`src/rtl/rv_pipe_pkg.sv`:
```
// rv_pipe_pkg: shared constants and entry layout for the IF/ID pipeline boundary
package rv_pipe_pkg;
  localparam int RV_XLEN = 32;
  localparam logic [31:0] NOP_INSTR = 32'h00000013;
  typedef struct packed {
    logic               misaligned;
    logic [RV_XLEN-1:0] pc;
    logic [31:0]        instr;
  } if_id_entry_t;
endpackage

```
`src/rtl/if_id_fifo_mem.sv`:
```
// if_id_fifo_mem: DEPTH-entry register array, one write port, one asynchronous read port
// ports: clk_i clock; we_i/waddr_i/wdata_i write port; raddr_i/rdata_o combinational read port
module if_id_fifo_mem #(
  parameter int W     = 65,
  parameter int DEPTH = 2
) (
  input  logic                     clk_i,
  input  logic                     we_i,
  input  logic [$clog2(DEPTH)-1:0] waddr_i,
  input  logic [W-1:0]             wdata_i,
  input  logic [$clog2(DEPTH)-1:0] raddr_i,
  output logic [W-1:0]             rdata_o
);
  logic [W-1:0] mem_q [DEPTH];
  always_ff @(posedge clk_i) begin
    if (we_i) mem_q[waddr_i] <= wdata_i;
  end
  assign rdata_o = mem_q[raddr_i];
endmodule

```
`src/rtl/if_id_skid_buffer.sv`:
```
// if_id_skid_buffer: FIFO between fetch and decode with valid/ready handshakes and redirect flush
// ports: Clk/Reset; Fetch_* request side with Fetch_Ready back-pressure; Redirect flush;
//        Decode_* head entry with Decode_Ready consume; Occupancy entry count
module if_id_skid_buffer
  import rv_pipe_pkg::*;
#(
  parameter int XLEN  = 32,
  parameter int DEPTH = 2
) (
  input  logic                       Clk,
  input  logic                       Reset,
  input  logic                       Fetch_Valid,
  input  logic [XLEN-1:0]            Fetch_Pc,
  input  logic [31:0]                Fetch_Instruction,
  output logic                       Fetch_Ready,
  input  logic                       Redirect,
  output logic                       Decode_Valid,
  output logic [XLEN-1:0]            Decode_Pc,
  output logic [31:0]                Decode_Instruction,
  output logic                       Decode_Misaligned,
  input  logic                       Decode_Ready,
  output logic [$clog2(DEPTH+1)-1:0] Occupancy
);
  localparam int PW = $clog2(DEPTH);
  localparam int CW = $clog2(DEPTH+1);
  localparam int EW = XLEN + 33;
  logic [PW-1:0] wp_q, wp_d, rp_q, rp_d;
  logic [CW-1:0] cnt_q, cnt_d;
  logic          wr, rd;
  logic [EW-1:0] head;
  // Ready looks only at registered state so decode never combinationally reaches fetch.
  assign Fetch_Ready  = !Reset && cnt_q != CW'(DEPTH);
  assign Decode_Valid = cnt_q != '0;
  assign wr = Fetch_Valid && Fetch_Ready && !Redirect;
  assign rd = Decode_Valid && Decode_Ready && !Redirect;
  always_comb begin
    wp_d  = Redirect ? '0 : wp_q + PW'(wr);
    rp_d  = Redirect ? '0 : rp_q + PW'(rd);
    cnt_d = Redirect ? '0 : cnt_q + CW'(wr) - CW'(rd);
  end
  always_ff @(posedge Clk) begin
    if (Reset) begin
      wp_q  <= '0;
      rp_q  <= '0;
      cnt_q <= '0;
    end else begin
      wp_q  <= wp_d;
      rp_q  <= rp_d;
      cnt_q <= cnt_d;
    end
  end
  if_id_fifo_mem #(.W(EW), .DEPTH(DEPTH)) u_mem (
    .clk_i  (Clk),
    .we_i   (wr),
    .waddr_i(wp_q),
    .wdata_i({Fetch_Pc[1:0] != 2'b00, Fetch_Pc, Fetch_Instruction}),
    .raddr_i(rp_q),
    .rdata_o(head)
  );
  // Stale storage is masked so an empty buffer always presents a clean NOP bubble.
  assign Decode_Misaligned  = Decode_Valid && head[EW-1];
  assign Decode_Pc          = Decode_Valid ? head[EW-2:32] : '0;
  assign Decode_Instruction = Decode_Valid ? head[31:0] : NOP_INSTR;
  assign Occupancy          = cnt_q;
endmodule

```
`config.mk`:
```
export PLATFORM = ihp-sg13g2
export DESIGN_NAME = if_id_skid_buffer
export DESIGN_NICKNAME = d
export VERILOG_FILES = /design/src/rtl/rv_pipe_pkg.sv /design/src/rtl/if_id_fifo_mem.sv /design/src/rtl/if_id_skid_buffer.sv
export SDC_FILE = /design/constraint.sdc
export NUM_CORES = 1
export LEC_CHECK = 0
export BUFFER_PORTS_ARGS = -buffer_cell sg13g2_buf_2
export CORE_MARGIN = 20
export CORE_UTILIZATION = 35
export CTS_CLUSTER_DIAMETER = 80
export DETAILED_ROUTE_END_ITERATION = 7
export SETUP_SLACK_MARGIN = 0.4
export SYNTH_ARGS = -nofsm -noshare
export SYNTH_HDL_FRONTEND = slang
export SYNTH_SLANG_ARGS = --single-unit
```
`constraint.sdc`:
```
create_clock -name Clk -period 2.2 [get_ports Clk]
set_input_delay 0.11 -clock Clk [delete_from_list [all_inputs] [get_ports Clk]]
set_output_delay 0.11 -clock Clk [all_outputs]
set_load 0.05 [all_outputs]
```
==> metrics.md, run 1 <==
| Metric | Value |
|---|---|
| Status | complete, but fails checks |
| Violations in the final reports | max-fanout violations |
| Reg2Reg Setup Slack | 0.80 ns |
| DRC errors left | 0 |
| Fraction of the yosys area taken by sequential cells | 56.9% |
| Distinct cells, synth | 23 |
| Maximum number of pins on one net before global-route repair | 17 |
| Start point of the worst min-delay path | Fetch_Instruction[5] |
| Total of warnings raised by yosys | 1 |
| Final RePlAce weighted congestion | 0.547 |
| Highest fanout seen on the critical path | 8 |
| Post-synthesis instance area | 11500 µm² |
| Number of inserted filler cells in the final layout | 1770 |
| Well-tap cell count | 0 |
| Yosys top cell area share | 56.9% |
| Most used flip-flop cell after synthesis | sg13g2_dfrbpq_1 |
| Min cycle time layout | 1.64 ns |
| Aggregate routed wire length | 22400 µm |
| Internal portion of total power | 6510 µW |
| DIE AREA | 49100 µm² |
| Die height | 222 µm |
| Leakage power | 1.13 µW |
| Remaining max-slew budget at the tightest pin | 89.3% |
| Post-DR vias/cell | 4.91 |
| Worst Setup Start Kind | register |
| Share of total power in sequential cells | 51.5% |
| Slew at the pin with the worst max-slew slack | 0.267 ns |
| Data arrival time at the worst-slack endpoint | 1.53 ns |
| Net total in the final layout | 1002 |
| Post-synthesis sequential element count | 134 |
| Path class of the lowest-slack min-delay path | input port to register |
| Part of the power in combinational logic | 9.9% |
| Biggest area contributors in the synthesized netlist | sg13g2_dfrbpq_1 (57%), sg13g2_mux2_1 (20%), sg13g2_nand2b_1 (5.2%) |
| Via Count | 4603 |
| CTS clock-pin slew for the worst setup and hold paths | 0.02 ns |
| Endpoint kind of the worst setup timing path | output port |
| Layout cell share with drive strength beyond 1 | 21.3% |
| Net Sw Power | 1400 µW |
| Hold Fails Final Rpt | 0 |
| Count of pins over their slew limit | 0 |
| First element of the critical path | Occupancy[0] |
| Unrepaired setup endpoints after global routing | true |
| Count of final setup violators | 0 |
| Post-DRT Antenna Nets | 0 |
| Startpoint of the worst-slack reg-to-reg timing path | Occupancy[0] |
| Starting utilization of the core area | 35.9% |
| Power density normalized to cell area | 490 nW/µm² |
| Post-route fraction of the period consumed by the critical path | 74.4% |
| Buffers added on ports | 137 |
| Worst clock skew on the final layout | 0.00948 ns |
| Initial drt markers | 126 |
| Count of pins on the block boundary | 138 |
| Clock insertion delay at the later pin of the skew report | 0.37 ns |
| Wire length of the first global-routing pass | 34200 µm |
| Area Overhead vs Synth | 40.0% |
| Number of global-route vias before repair | 5088 |
| Worst Setup Path Type | register to output port |
| Total instance count after detailed placement | 813 |
| Number of core rows | 47 |
| Final routed wire length divided by cell count | 23.9 µm |
| Total clock sinks | 134 |
| Clock buffers created by TritonCTS | 49 |
| Total Negative Setup Slacks | 0 ns |
| Clock tree from TritonCTS | built |
| Max clock buf depth | 3 |
| Overall global routing resource usage | 6.15% |
| Area leader, netlist | sg13g2_dfrbpq_1 |
| Number of cells produced by synthesis | 530 |
| Peak clock frequency supported by timing | 611 MHz |
| Clock share of power | 38.6% |
| Pins over their fanout limit | 1 |
| Total inserted antenna cells | 0 |
| Placeable core region | 32100 µm² |
| Antenna violations before repair | 0 |
| Gr ovfl total | 0 |
| Switch share | 17.7% |
| Req. time, crit path | 2.09 ns |
| Number of optimization iterations in the first detailed-route pass | 4 |
| Syn avg cell area | 21.8 µm² |
| Number of max-cap violations | 0 |
| Finished Layout Cells | 937 |
| Maximum level of the CTS H-tree | 5 |
| VDD IR-drop max | 4.81 mV |
| Post-DP HPWL | 16500 µm |
| CTS root buffer | sg13g2_buf_8 |
| Width of the die | 222 µm |
-- flip-flops by register name, indices dropped and copies added, names as in the netlist --
signal / flops
wp_q: 1
rp_q: 1
Occupancy: 2
u_mem.mem_q: 130
-- per-stage QoR --
step / utilization [%] / hold slack, ns / cell area [µm²] / setup WS (ns) / power [µW]
after CTS: 50.2 / 0.245 / 16100 / 0.422 / 7980
after global routing: 50.3 / 0.274 / 16200 / 0.376 / 8210
after detailed placement: 41.9 / 0.310 / 13500 / 0.777 / 4810
after floorplan: - / 0.215 / 12500 / 0.825 / 4600
after global placement: 41.9 / 0.309 / 13500 / 0.783 / 4790
final: 50.3 / 0.303 / 16200 / 0.563 / 7920
-- cell usage after synthesis, types with 2 or more instances --
| library cell | number |
|---|---|
| sg13g2_a22oi_1 | 2 |
| sg13g2_buf_2 | 2 |
| sg13g2_buf_16 | 6 |
| sg13g2_buf_1 | 22 |
| sg13g2_nor2b_1 | 3 |
| sg13g2_nand3_1 | 4 |
| sg13g2_inv_1 | 2 |
| sg13g2_dfrbpq_1 | 134 |
| sg13g2_nand2_1 | 66 |
| sg13g2_nand2b_1 | 66 |
| sg13g2_a21oi_1 | 65 |
| sg13g2_buf_8 | 8 |
| sg13g2_buf_4 | 4 |
| sg13g2_mux2_1 | 130 |
| sg13g2_o21ai_1 | 3 |
| sg13g2_nor2_1 | 5 |
| sg13g2_or2_1 | 2 |
-- final timing paths --
path	endpoint	depth (start not counted)
max	Decode_Pc[20]	7
min reg2reg	u_mem.mem_q[1][10]	1
min	u_mem.mem_q[1][5]	3
max reg2reg	u_mem.mem_q[1][41]	7
-- cells in the final DEF (no fill, tap or decap) --
cell,count
sg13g2_buf_16,16
sg13g2_nand3b_1,1
sg13g2_nand4_1,1
sg13g2_inv_1,8
sg13g2_nand2_1,66
sg13g2_dfrbpq_2,1
sg13g2_a22oi_1,2
sg13g2_o21ai_1,3
sg13g2_nand3_1,4
sg13g2_buf_4,1
sg13g2_mux2_1,130
sg13g2_buf_8,34
sg13g2_nor2b_2,1
sg13g2_dfrbpq_1,133
sg13g2_buf_1,43
sg13g2_a21oi_1,65
sg13g2_dlygate4sd3_1,69
sg13g2_buf_2,147
sg13g2_tiehi,134
sg13g2_nor2b_1,3
sg13g2_or4_1,1
sg13g2_nor2_1,5
sg13g2_xor2_1,1
sg13g2_nand2b_1,66
sg13g2_or2_1,2
-- per-layer routing --
metal / GRT usage [%] / wire (µm) / up-vias
Metal1: - / - / 2582
Metal2: 14.9 / 12000 / 1993
Metal3: 10.2 / 10300 / 28
Metal4: 0 / 94 / 0
Metal5: 0 / 0 / -
-- layout make-up --
class | count | area, µm² | share of cell area [%]
clock buffer | 49 | 1500 | 9.31
clock inverter | 6 | 32.7 | 0.202
inverter | 2 | 10.9 | 0.0674
multi-input combinational | 351 | 4260 | 26.4
sequential | 134 | 6570 | 40.6
tie | 134 | 973 | 6.02
timing repair buffer | 261 | 2810 | 17.4
-- timing repair --
| action | CTS | global route |
|---|---|---|
| hold buffers | 69 | 0 |
| setup buffers | 0 | 0 |
| setup endpoints to repair | 12 | 44 |
| resized for setup | 2 | 7 |
| gates cloned | 0 | 0 |
| hold endpoints to repair | 133 | 0 |
-- power groups by stage --
| stage | registers (µW) | clock network, µW | logic, µW |
|---|---|---|---|
| after floorplan | 4050 | 0 | 555 |
| after global placement | 4100 | 0 | 689 |
| after detailed placement | 4110 | 0 | 702 |
| after CTS | 4080 | 3110 | 785 |
| after global routing | 4120 | 3240 | 855 |
| final | 4080 | 3060 | 783 |
-- critical path, stage by stage (launching register included) --
cell	delay (ns)
sg13g2_dfrbpq_1	0.21
sg13g2_buf_1	0.12
sg13g2_nor2_1	0.13
sg13g2_buf_2	0.16
sg13g2_buf_2	0.16
sg13g2_buf_2	0.16
sg13g2_a21oi_1	0.06
sg13g2_buf_2	0.15
-- cells by family (layout without fill, tap and decap cells) --
| logic type | Yosys count | count (layout) | share of synthesized area, % |
|---|---|---|---|
| DFF | 134 | 134 | 56.9 |
| xor gates and xnor gates | 1 | 1 | 0.126 |
| AOI/OAI and AO/OA | 70 | 70 | 5.53 |
| other | 1 | 134 | 0.0629 |
| and+or+nand+nor | 150 | 150 | 10.8 |
| buffers and inverters | 44 | 318 | 6.13 |
| muxes | 130 | 130 | 20.4 |
Power figures use the tool's default switching activity.
==> run 2: changes to the inputs <==
clock period = 1.4 ns   (was 2.2 ns; I/O delays follow)
==> run 2 against run 1 <==
  * The flow still finishes with violations (max-fanout violations)
  * Sequential share of layout area is 7.0 points lower
  * Combinational power is 110% higher
  * Clock-buffer cell count is 1 higher
  * Setup slack worse by 0.39 ns
  * Critical endpoint is now Decode_Instruction[22]
  * Power is 63% higher
  * Largest cell class unchanged
  * Highest routed layer unchanged
  * Final area is 21% higher
==> metrics.md, run 2 (synthesis gave the netlist of run 1 again) <==
| Metric | Value |
|---|---|
| Width of the die | 222 µm (unchanged) |
| Total power | 12900 µW (was 7920 µW) |
| Count of pins over their slew limit | 0 (unchanged) |
| Net total in the final layout | 1037 (was 1002) |
| Worst Setup Path Type | register to output port (unchanged) |
| CTS clock-pin slew for the worst setup and hold paths | 0.02 ns (about the same) |
| Endpoint kind of the worst setup timing path | output port (unchanged) |
| VDD IR-drop max | 15.0 mV (was 4.81 mV) |
| Number of optimization iterations in the first detailed-route pass | 4 (unchanged) |
| Number of core rows | 47 (unchanged) |
| Max clock buf depth | 3 (unchanged) |
| DIE AREA | 49100 µm² (unchanged) |
| Slew at the pin with the worst max-slew slack | 0.244 ns (was 0.267 ns) |
| Number of inserted filler cells in the final layout | 1467 (was 1770) |
| Overall global routing resource usage | 6.53% (was 6.15%) |
| Finished Layout Cells | 973 (was 937) |
| Leakage power | 1.04 µW (was 1.13 µW) |
| Unrepaired setup endpoints after global routing | true (unchanged) |
| Starting utilization of the core area | 35.9% (unchanged) |
| Critical Path Max Stage Delay | 0.20 ns (was 0.21 ns) |
| Via Count | 4800 (was 4603) |
| Area occupied by registers | 6570 µm² (about the same) |
| Commonest cells after routing, fill and taps aside | sg13g2_tiehi (134), sg13g2_dfrbpq_1 (131), sg13g2_mux2_1 (130) (was sg13g2_buf_2 (147), sg13g2_tiehi (134), sg13g2_dfrbpq_1 (133)) |
| Post-DRT Antenna Nets | 0 (unchanged) |
| DRC errors left | 0 (unchanged) |
| Post-DP HPWL | 16400 µm (was 16500 µm) |
| Status | complete, but fails checks (unchanged) |
| Post-detailed-placement cell area | 13600 µm² (was 13500 µm²) |
| Data arrival time at the worst-slack endpoint | 1.16 ns (was 1.53 ns) |
| Worst Setup Start Kind | register (unchanged) |
| Max FFs per register | 130 (unchanged) |
| Post-DR vias/cell | 4.93 (was 4.91) |
| Number of max-cap violations | 0 (unchanged) |
| Maximum number of pins on one net before global-route repair | 17 (unchanged) |
| Clock buffers created by TritonCTS | 49 (unchanged) |
| Path class of the lowest-slack min-delay path | input port to register (unchanged) |
| Final RePlAce weighted congestion | 0.542 (was 0.547) |
| Crit path cell chain | buf_16, buf_16, buf_16, nand2b_1, a21oi_2, buf_8 (was buf_1, nor2_1, buf_2, buf_2, buf_2, a21oi_1, buf_2) |
| Aggregate routed wire length | 24600 µm (was 22400 µm) |
| Power density normalized to cell area | 660 nW/µm² (was 490 nW/µm²) |
| Total instance count after detailed placement | 819 (was 813) |
| CP max stage cell | sg13g2_dfrbpq_2 (was sg13g2_dfrbpq_1) |
| Initial drt markers | 137 (was 126) |
| Clock insertion delay at the later pin of the skew report | 0.36 ns (was 0.37 ns) |
| Maximum level of the CTS H-tree | 5 (unchanged) |
| Worst clock skew on the final layout | 0.00522 ns (was 0.00948 ns) |
| Post-route fraction of the period consumed by the critical path | 87.7% |
| Wire length of the first global-routing pass | 36300 µm (was 34200 µm) |
| Die height | 222 µm (unchanged) |
| Peak clock frequency supported by timing | 815 MHz |
| Register with the most flip-flops | u_mem.mem_q (unchanged) |
| Most common library cell in the layout ignoring fill and taps | sg13g2_tiehi (was sg13g2_buf_2) |
| Req. time, crit path | 1.33 ns (was 2.09 ns) |
| Placeable core region | 32100 µm² (unchanged) |
| Area Overhead vs Synth | 69.0% (was 40.0%) |
| Core utilization of the finished layout | 60.7% (was 50.3%) |
| Pins over their fanout limit | 1 (unchanged) |
| Antenna violations before repair | 0 (unchanged) |
| Highest fanout seen on the critical path | 8 (unchanged) |
| Count of final setup violators | 0 (unchanged) |
| Count of pins on the block boundary | 138 (unchanged) |
| Most frequent cell on the critical path | sg13g2_buf_16 (was sg13g2_buf_2) |
| Multi-input logic area | 4600 µm² (was 4260 µm²) |
| Number of global-route vias before repair | 5206 (was 5088) |
| Total clock sinks | 134 (unchanged) |
| Total Negative Setup Slacks | 0 ns (unchanged) |
| Final routed wire length divided by cell count | 25.3 µm (was 23.9 µm) |
| Remaining max-slew budget at the tightest pin | 90.3% (was 89.3%) |
| Total inserted antenna cells | 0 (unchanged) |
| Violations in the final reports | max-fanout violations (unchanged) |
| Post-route design area | 19500 µm² (was 16200 µm²) |
| Clock tree from TritonCTS | built (unchanged) |
| Layout cell share with drive strength beyond 1 | 33.6% (was 21.3%) |
| CTS root buffer | sg13g2_buf_8 (unchanged) |
| Well-tap cell count | 0 (unchanged) |
| Hold Fails Final Rpt | 0 (unchanged) |
| Gr ovfl total | 0 (unchanged) |
| Min cycle time layout | 1.23 ns |
| Buffers added on ports | 137 (unchanged) |
| Reg2Reg Setup Slack | 0.23 ns (was 0.80 ns) |
==> run 2: cell types whose count changed in the layout (fill, tap and decap cells not counted), sizes merged <==
cell,before,now
buf,241,279
dlygate4sd3,69,67
==> run 2: final timing paths <==
kind                                            from                     end  cells past startpoint
worst max-delay path                            rp_q  Decode_Instruction[22]                      6
worst max register to register          Occupancy[0]       u_mem.mem_q[1][1]                      7
worst min register to register    u_mem.mem_q[1][59]      u_mem.mem_q[1][59]                      1
worst min-delay path            Fetch_Instruction[2]       u_mem.mem_q[0][2]                      3
==> run 2: per-stage QoR <==
step,hold WS [ns],worst slack [ns]
2_1_floorplan,0.175,0.304
3_3_place_gp,0.273,0.253
3_5_place_dp,0.274,0.228
4_1_cts,0.165,0.179
5_1_grt,0.252,0.101
6_report,0.271,0.173
==> run 2: routing by layer <==
metal / wire length (µm) / part of all wire (%) / GRT usage [%]
Metal2: 13900 / 56 / 16.3
Metal3: 10700 / 43 / 10.5
Metal4: 99 / 0.40 / 0
Metal5: 0 / 0 / 0
==> run 2: report_power, final <==
part | internal [µW] | switching [µW]
Clock | 3400 | 1380
Combinational | 993 | 677
Sequential | 6150 | 267
==> run 2: layout make-up <==
type	count	share of cell area, %
Sequential cell	134	33.7
Timing Repair Buffer	296	29.7
Multi-Input combinational cell	351	23.6
Clock buffer	50	7.75
Tie cell	134	4.99
Clock inverter	6	0.167
Inverter	2	0.121
==> run 2: timing repair <==
| item | in CTS | in global routing |
|---|---|---|
| hold buffers | 67 | 0 |
| setup buffers | 13 | 18 |
| gates resized for setup | 292 | 87 |
| pin swaps | 32 | 17 |
| endpoints found under the hold margin | 134 | 0 |
| setup endpoints to repair | 180 | 193 |
==> run 2: critical path: cells and delay by family, from the launching register on <==
family	cells	cell delay [ns]
buffers and inverters	4	0.36
DFF	1	0.20
and+or+nand+nor	1	0.12
AOI/OAI and AO/OA	1	0.11
==> run 3: changes to the inputs <==
CORE_UTILIZATION = 40   (was 35)
SLEW_MARGIN = 20   (was default)
==> run 3 against run 2 <==
  * The flow still finishes with violations (max-fanout violations)
  * Clock power is 0.8% higher
  * Register-to-register slack worse by 0.04 ns
  * First-iteration DRC count is 18% higher
  * Combinational power hardly changed
  * Non-clock buffer count is 11 higher
  * Fmax is 4.5% lower
  * Critical path depth is 2 higher
  * Critical endpoint is now Decode_Pc[28]
  * Largest cell class unchanged
==> metrics.md, run 3 (synthesis gave the netlist of run 1 again) <==
| Metric | Value |
|---|---|
| Status | complete, but fails checks (unchanged) |
| Violations in the final reports | max-fanout violations (unchanged) |
| Hold Fails Final Rpt | 0 (unchanged) |
| Clock tree from TritonCTS | built (unchanged) |
| Unrepaired setup endpoints after global routing | true (unchanged) |
| Number of core rows | 44 (was 47) |
| Endpoint kind of the worst setup timing path | output port (unchanged) |
| Count of pins over their slew limit | 0 (unchanged) |
| Total inserted antenna cells | 0 (unchanged) |
| Min cycle time layout | 1.29 ns (was 1.23 ns) |
| Most frequent cell on the critical path | sg13g2_buf_8 (was sg13g2_buf_16) |
| DIE AREA | 44000 µm² (was 49100 µm²) |
| Clock buffers created by TritonCTS | 49 (unchanged) |
| Post-Place Setup Slack | 0.0890 ns (was 0.228 ns) |
| Net total in the final layout | 1048 (was 1037) |
| VDD IR-drop max | 9.36 mV (was 15.0 mV) |
| Worst Setup Start Kind | register (unchanged) |
| Req. time, crit path | 1.33 ns (about the same) |
| Worst Setup Path Type | register to output port (unchanged) |
| Hold_ws | 0.0548 ns (was 0.271 ns) |
| Overall global routing resource usage | 7.68% (was 6.53%) |
| Number of max-cap violations | 0 (unchanged) |
| CTS clock-pin slew for the worst setup and hold paths | 0.03 ns (was 0.02 ns) |
| Crit path cell chain | buf_8, nor2_2, buf_8, buf_1, buf_8, buf_16, a21oi_2, buf_8 (was buf_16, buf_16, buf_16, nand2b_1, a21oi_2, buf_8) |
| Post-DRT Antenna Nets | 0 (unchanged) |
| Reg2Reg Setup Slack | 0.19 ns (was 0.23 ns) |
| Leakage power | 0.789 µW (was 1.04 µW) |
| Slew at the pin with the worst max-slew slack | 0.177 ns (was 0.244 ns) |
| Max FFs per register | 130 (unchanged) |
| Initial drt markers | 161 (was 137) |
| Final routed wire length divided by cell count | 26.7 µm (was 25.3 µm) |
| DRC errors left | 0 (unchanged) |
| Most common library cell in the layout ignoring fill and taps | sg13g2_buf_8 (was sg13g2_tiehi) |
| Max clock buf depth | 3 (unchanged) |
| Post-route fraction of the period consumed by the critical path | 91.8% (was 87.7%) |
| Worst clock skew on the final layout | 0.00532 ns (was 0.00522 ns) |
| Pins over their fanout limit | 1 (unchanged) |
| Power density normalized to cell area | 666 nW/µm² (was 660 nW/µm²) |
| Aggregate routed wire length | 26300 µm (was 24600 µm) |
| Width of the die | 210 µm (was 222 µm) |
| Commonest cells after routing, fill and taps aside | sg13g2_buf_8 (135), sg13g2_tiehi (134), sg13g2_dfrbpq_1 (131) (was sg13g2_tiehi (134), sg13g2_dfrbpq_1 (131), sg13g2_mux2_1 (130)) |
| Register with the most flip-flops | u_mem.mem_q (unchanged) |
| Number of global-route vias before repair | 5438 (was 5206) |
| Critical Path Max Stage Delay | 0.19 ns (was 0.20 ns) |
| Core utilization of the finished layout | 69.0% (was 60.7%) |
| CTS root buffer | sg13g2_buf_8 (unchanged) |
| Area Overhead vs Synth | 68.5% (was 69.0%) |
| Post-DR vias/cell | 5.12 (was 4.93) |
| Highest fanout seen on the critical path | 6 (was 8) |
| Wire length of the first global-routing pass | 38400 µm (was 36300 µm) |
| Clock insertion delay at the later pin of the skew report | 0.37 ns (was 0.36 ns) |
| Final critical-path setup slack | 0.115 ns (was 0.173 ns) |
| Remaining max-slew budget at the tightest pin | 92.9% (was 90.3%) |
| Number of optimization iterations in the first detailed-route pass | 4 (unchanged) |
| Count of final setup violators | 0 (unchanged) |
| Maximum number of pins on one net before global-route repair | 17 (unchanged) |
| Buffers added on ports | 137 (unchanged) |
| Well-tap cell count | 0 (unchanged) |
| CP max stage cell | sg13g2_dfrbpq_2 (unchanged) |
| Total Negative Setup Slacks | 0 ns (unchanged) |
| Data arrival time at the worst-slack endpoint | 1.22 ns (was 1.16 ns) |
| Path class of the lowest-slack min-delay path | input port to register (unchanged) |
| Starting utilization of the core area | 40.9% (was 35.9%) |
| Final RePlAce weighted congestion | 0.565 (was 0.542) |
| Placeable core region | 28200 µm² (was 32100 µm²) |
| Via Count | 5040 (was 4800) |
| Count of pins on the block boundary | 138 (unchanged) |
| Total clock sinks | 134 (unchanged) |
| Die height | 210 µm (was 222 µm) |
| Maximum level of the CTS H-tree | 5 (unchanged) |
| Gr ovfl total | 0 (unchanged) |
| Peak clock frequency supported by timing | 778 MHz (was 815 MHz) |
| Layout cell share with drive strength beyond 1 | 34.9% (was 33.6%) |
| Antenna violations before repair | 0 (unchanged) |
| Post-DP HPWL | 17200 µm (was 16400 µm) |
-- run 3: final cells by class --
class / instances / area, µm²
fillers: 1173 / 8730
flip-flops and latches: 134 / 6570
repair buffers: 307 / 5700
multi-input cells: 351 / 4630
clock buffers: 50 / 1510
tie cells: 134 / 973
clock inverters: 6 / 32.7
inverters: 2 / 23.6
-- run 3: layer usage --
layer	share of wire [%]	vias to the layer above	wire [µm]	GRT usage [%]
Metal1	-	2687	-	-
Metal2	57	2279	15100	19.9
Metal3	41	74	10700	11.6
Metal4	2.0	0	528	0.151
Metal5	0	-	0	0
-- run 3: through the flow --
stage               cells  power (µW)  instance area [µm²]
floorplan             663        7240                12700
global placement      820        7530                13600
detailed placement    820        7580                13600
CTS                   967       12800                18400
global route          984       13400                19400
finish                984       13000                19400
-- run 3: where the power goes --
part | internal (µW) | switching (µW)
logic | 997 | 706
registers | 6150 | 277
clock network | 3400 | 1420
-- run 3: final timing paths --
kind,from,endpoint,depth (start not counted)
min reg2reg,u_mem.mem_q[1][56],u_mem.mem_q[1][56],1
max reg2reg,Occupancy[0],wp_q,12
min,Fetch_Valid,Occupancy[1],4
max,Occupancy[0],Decode_Pc[28],8
-- run 3: what timing repair did --
action                                  4_1_cts  5_1_grt
pin swaps                                    28       22
setup buffers                                23       17
hold buffers                                 68        0
endpoints found under the hold margin       134        0
endpoints found under the setup margin      199      197
resized for setup                           289       98
-- run 3: critical path: cells and delay by family, from the launching register on --
family                 cells  cell delay, ns
AO/OA/AOI/OAI              1            0.03
AND/OR/NAND/NOR            1            0.09
flip-flops                 1            0.19
buffers and inverters      6            0.52
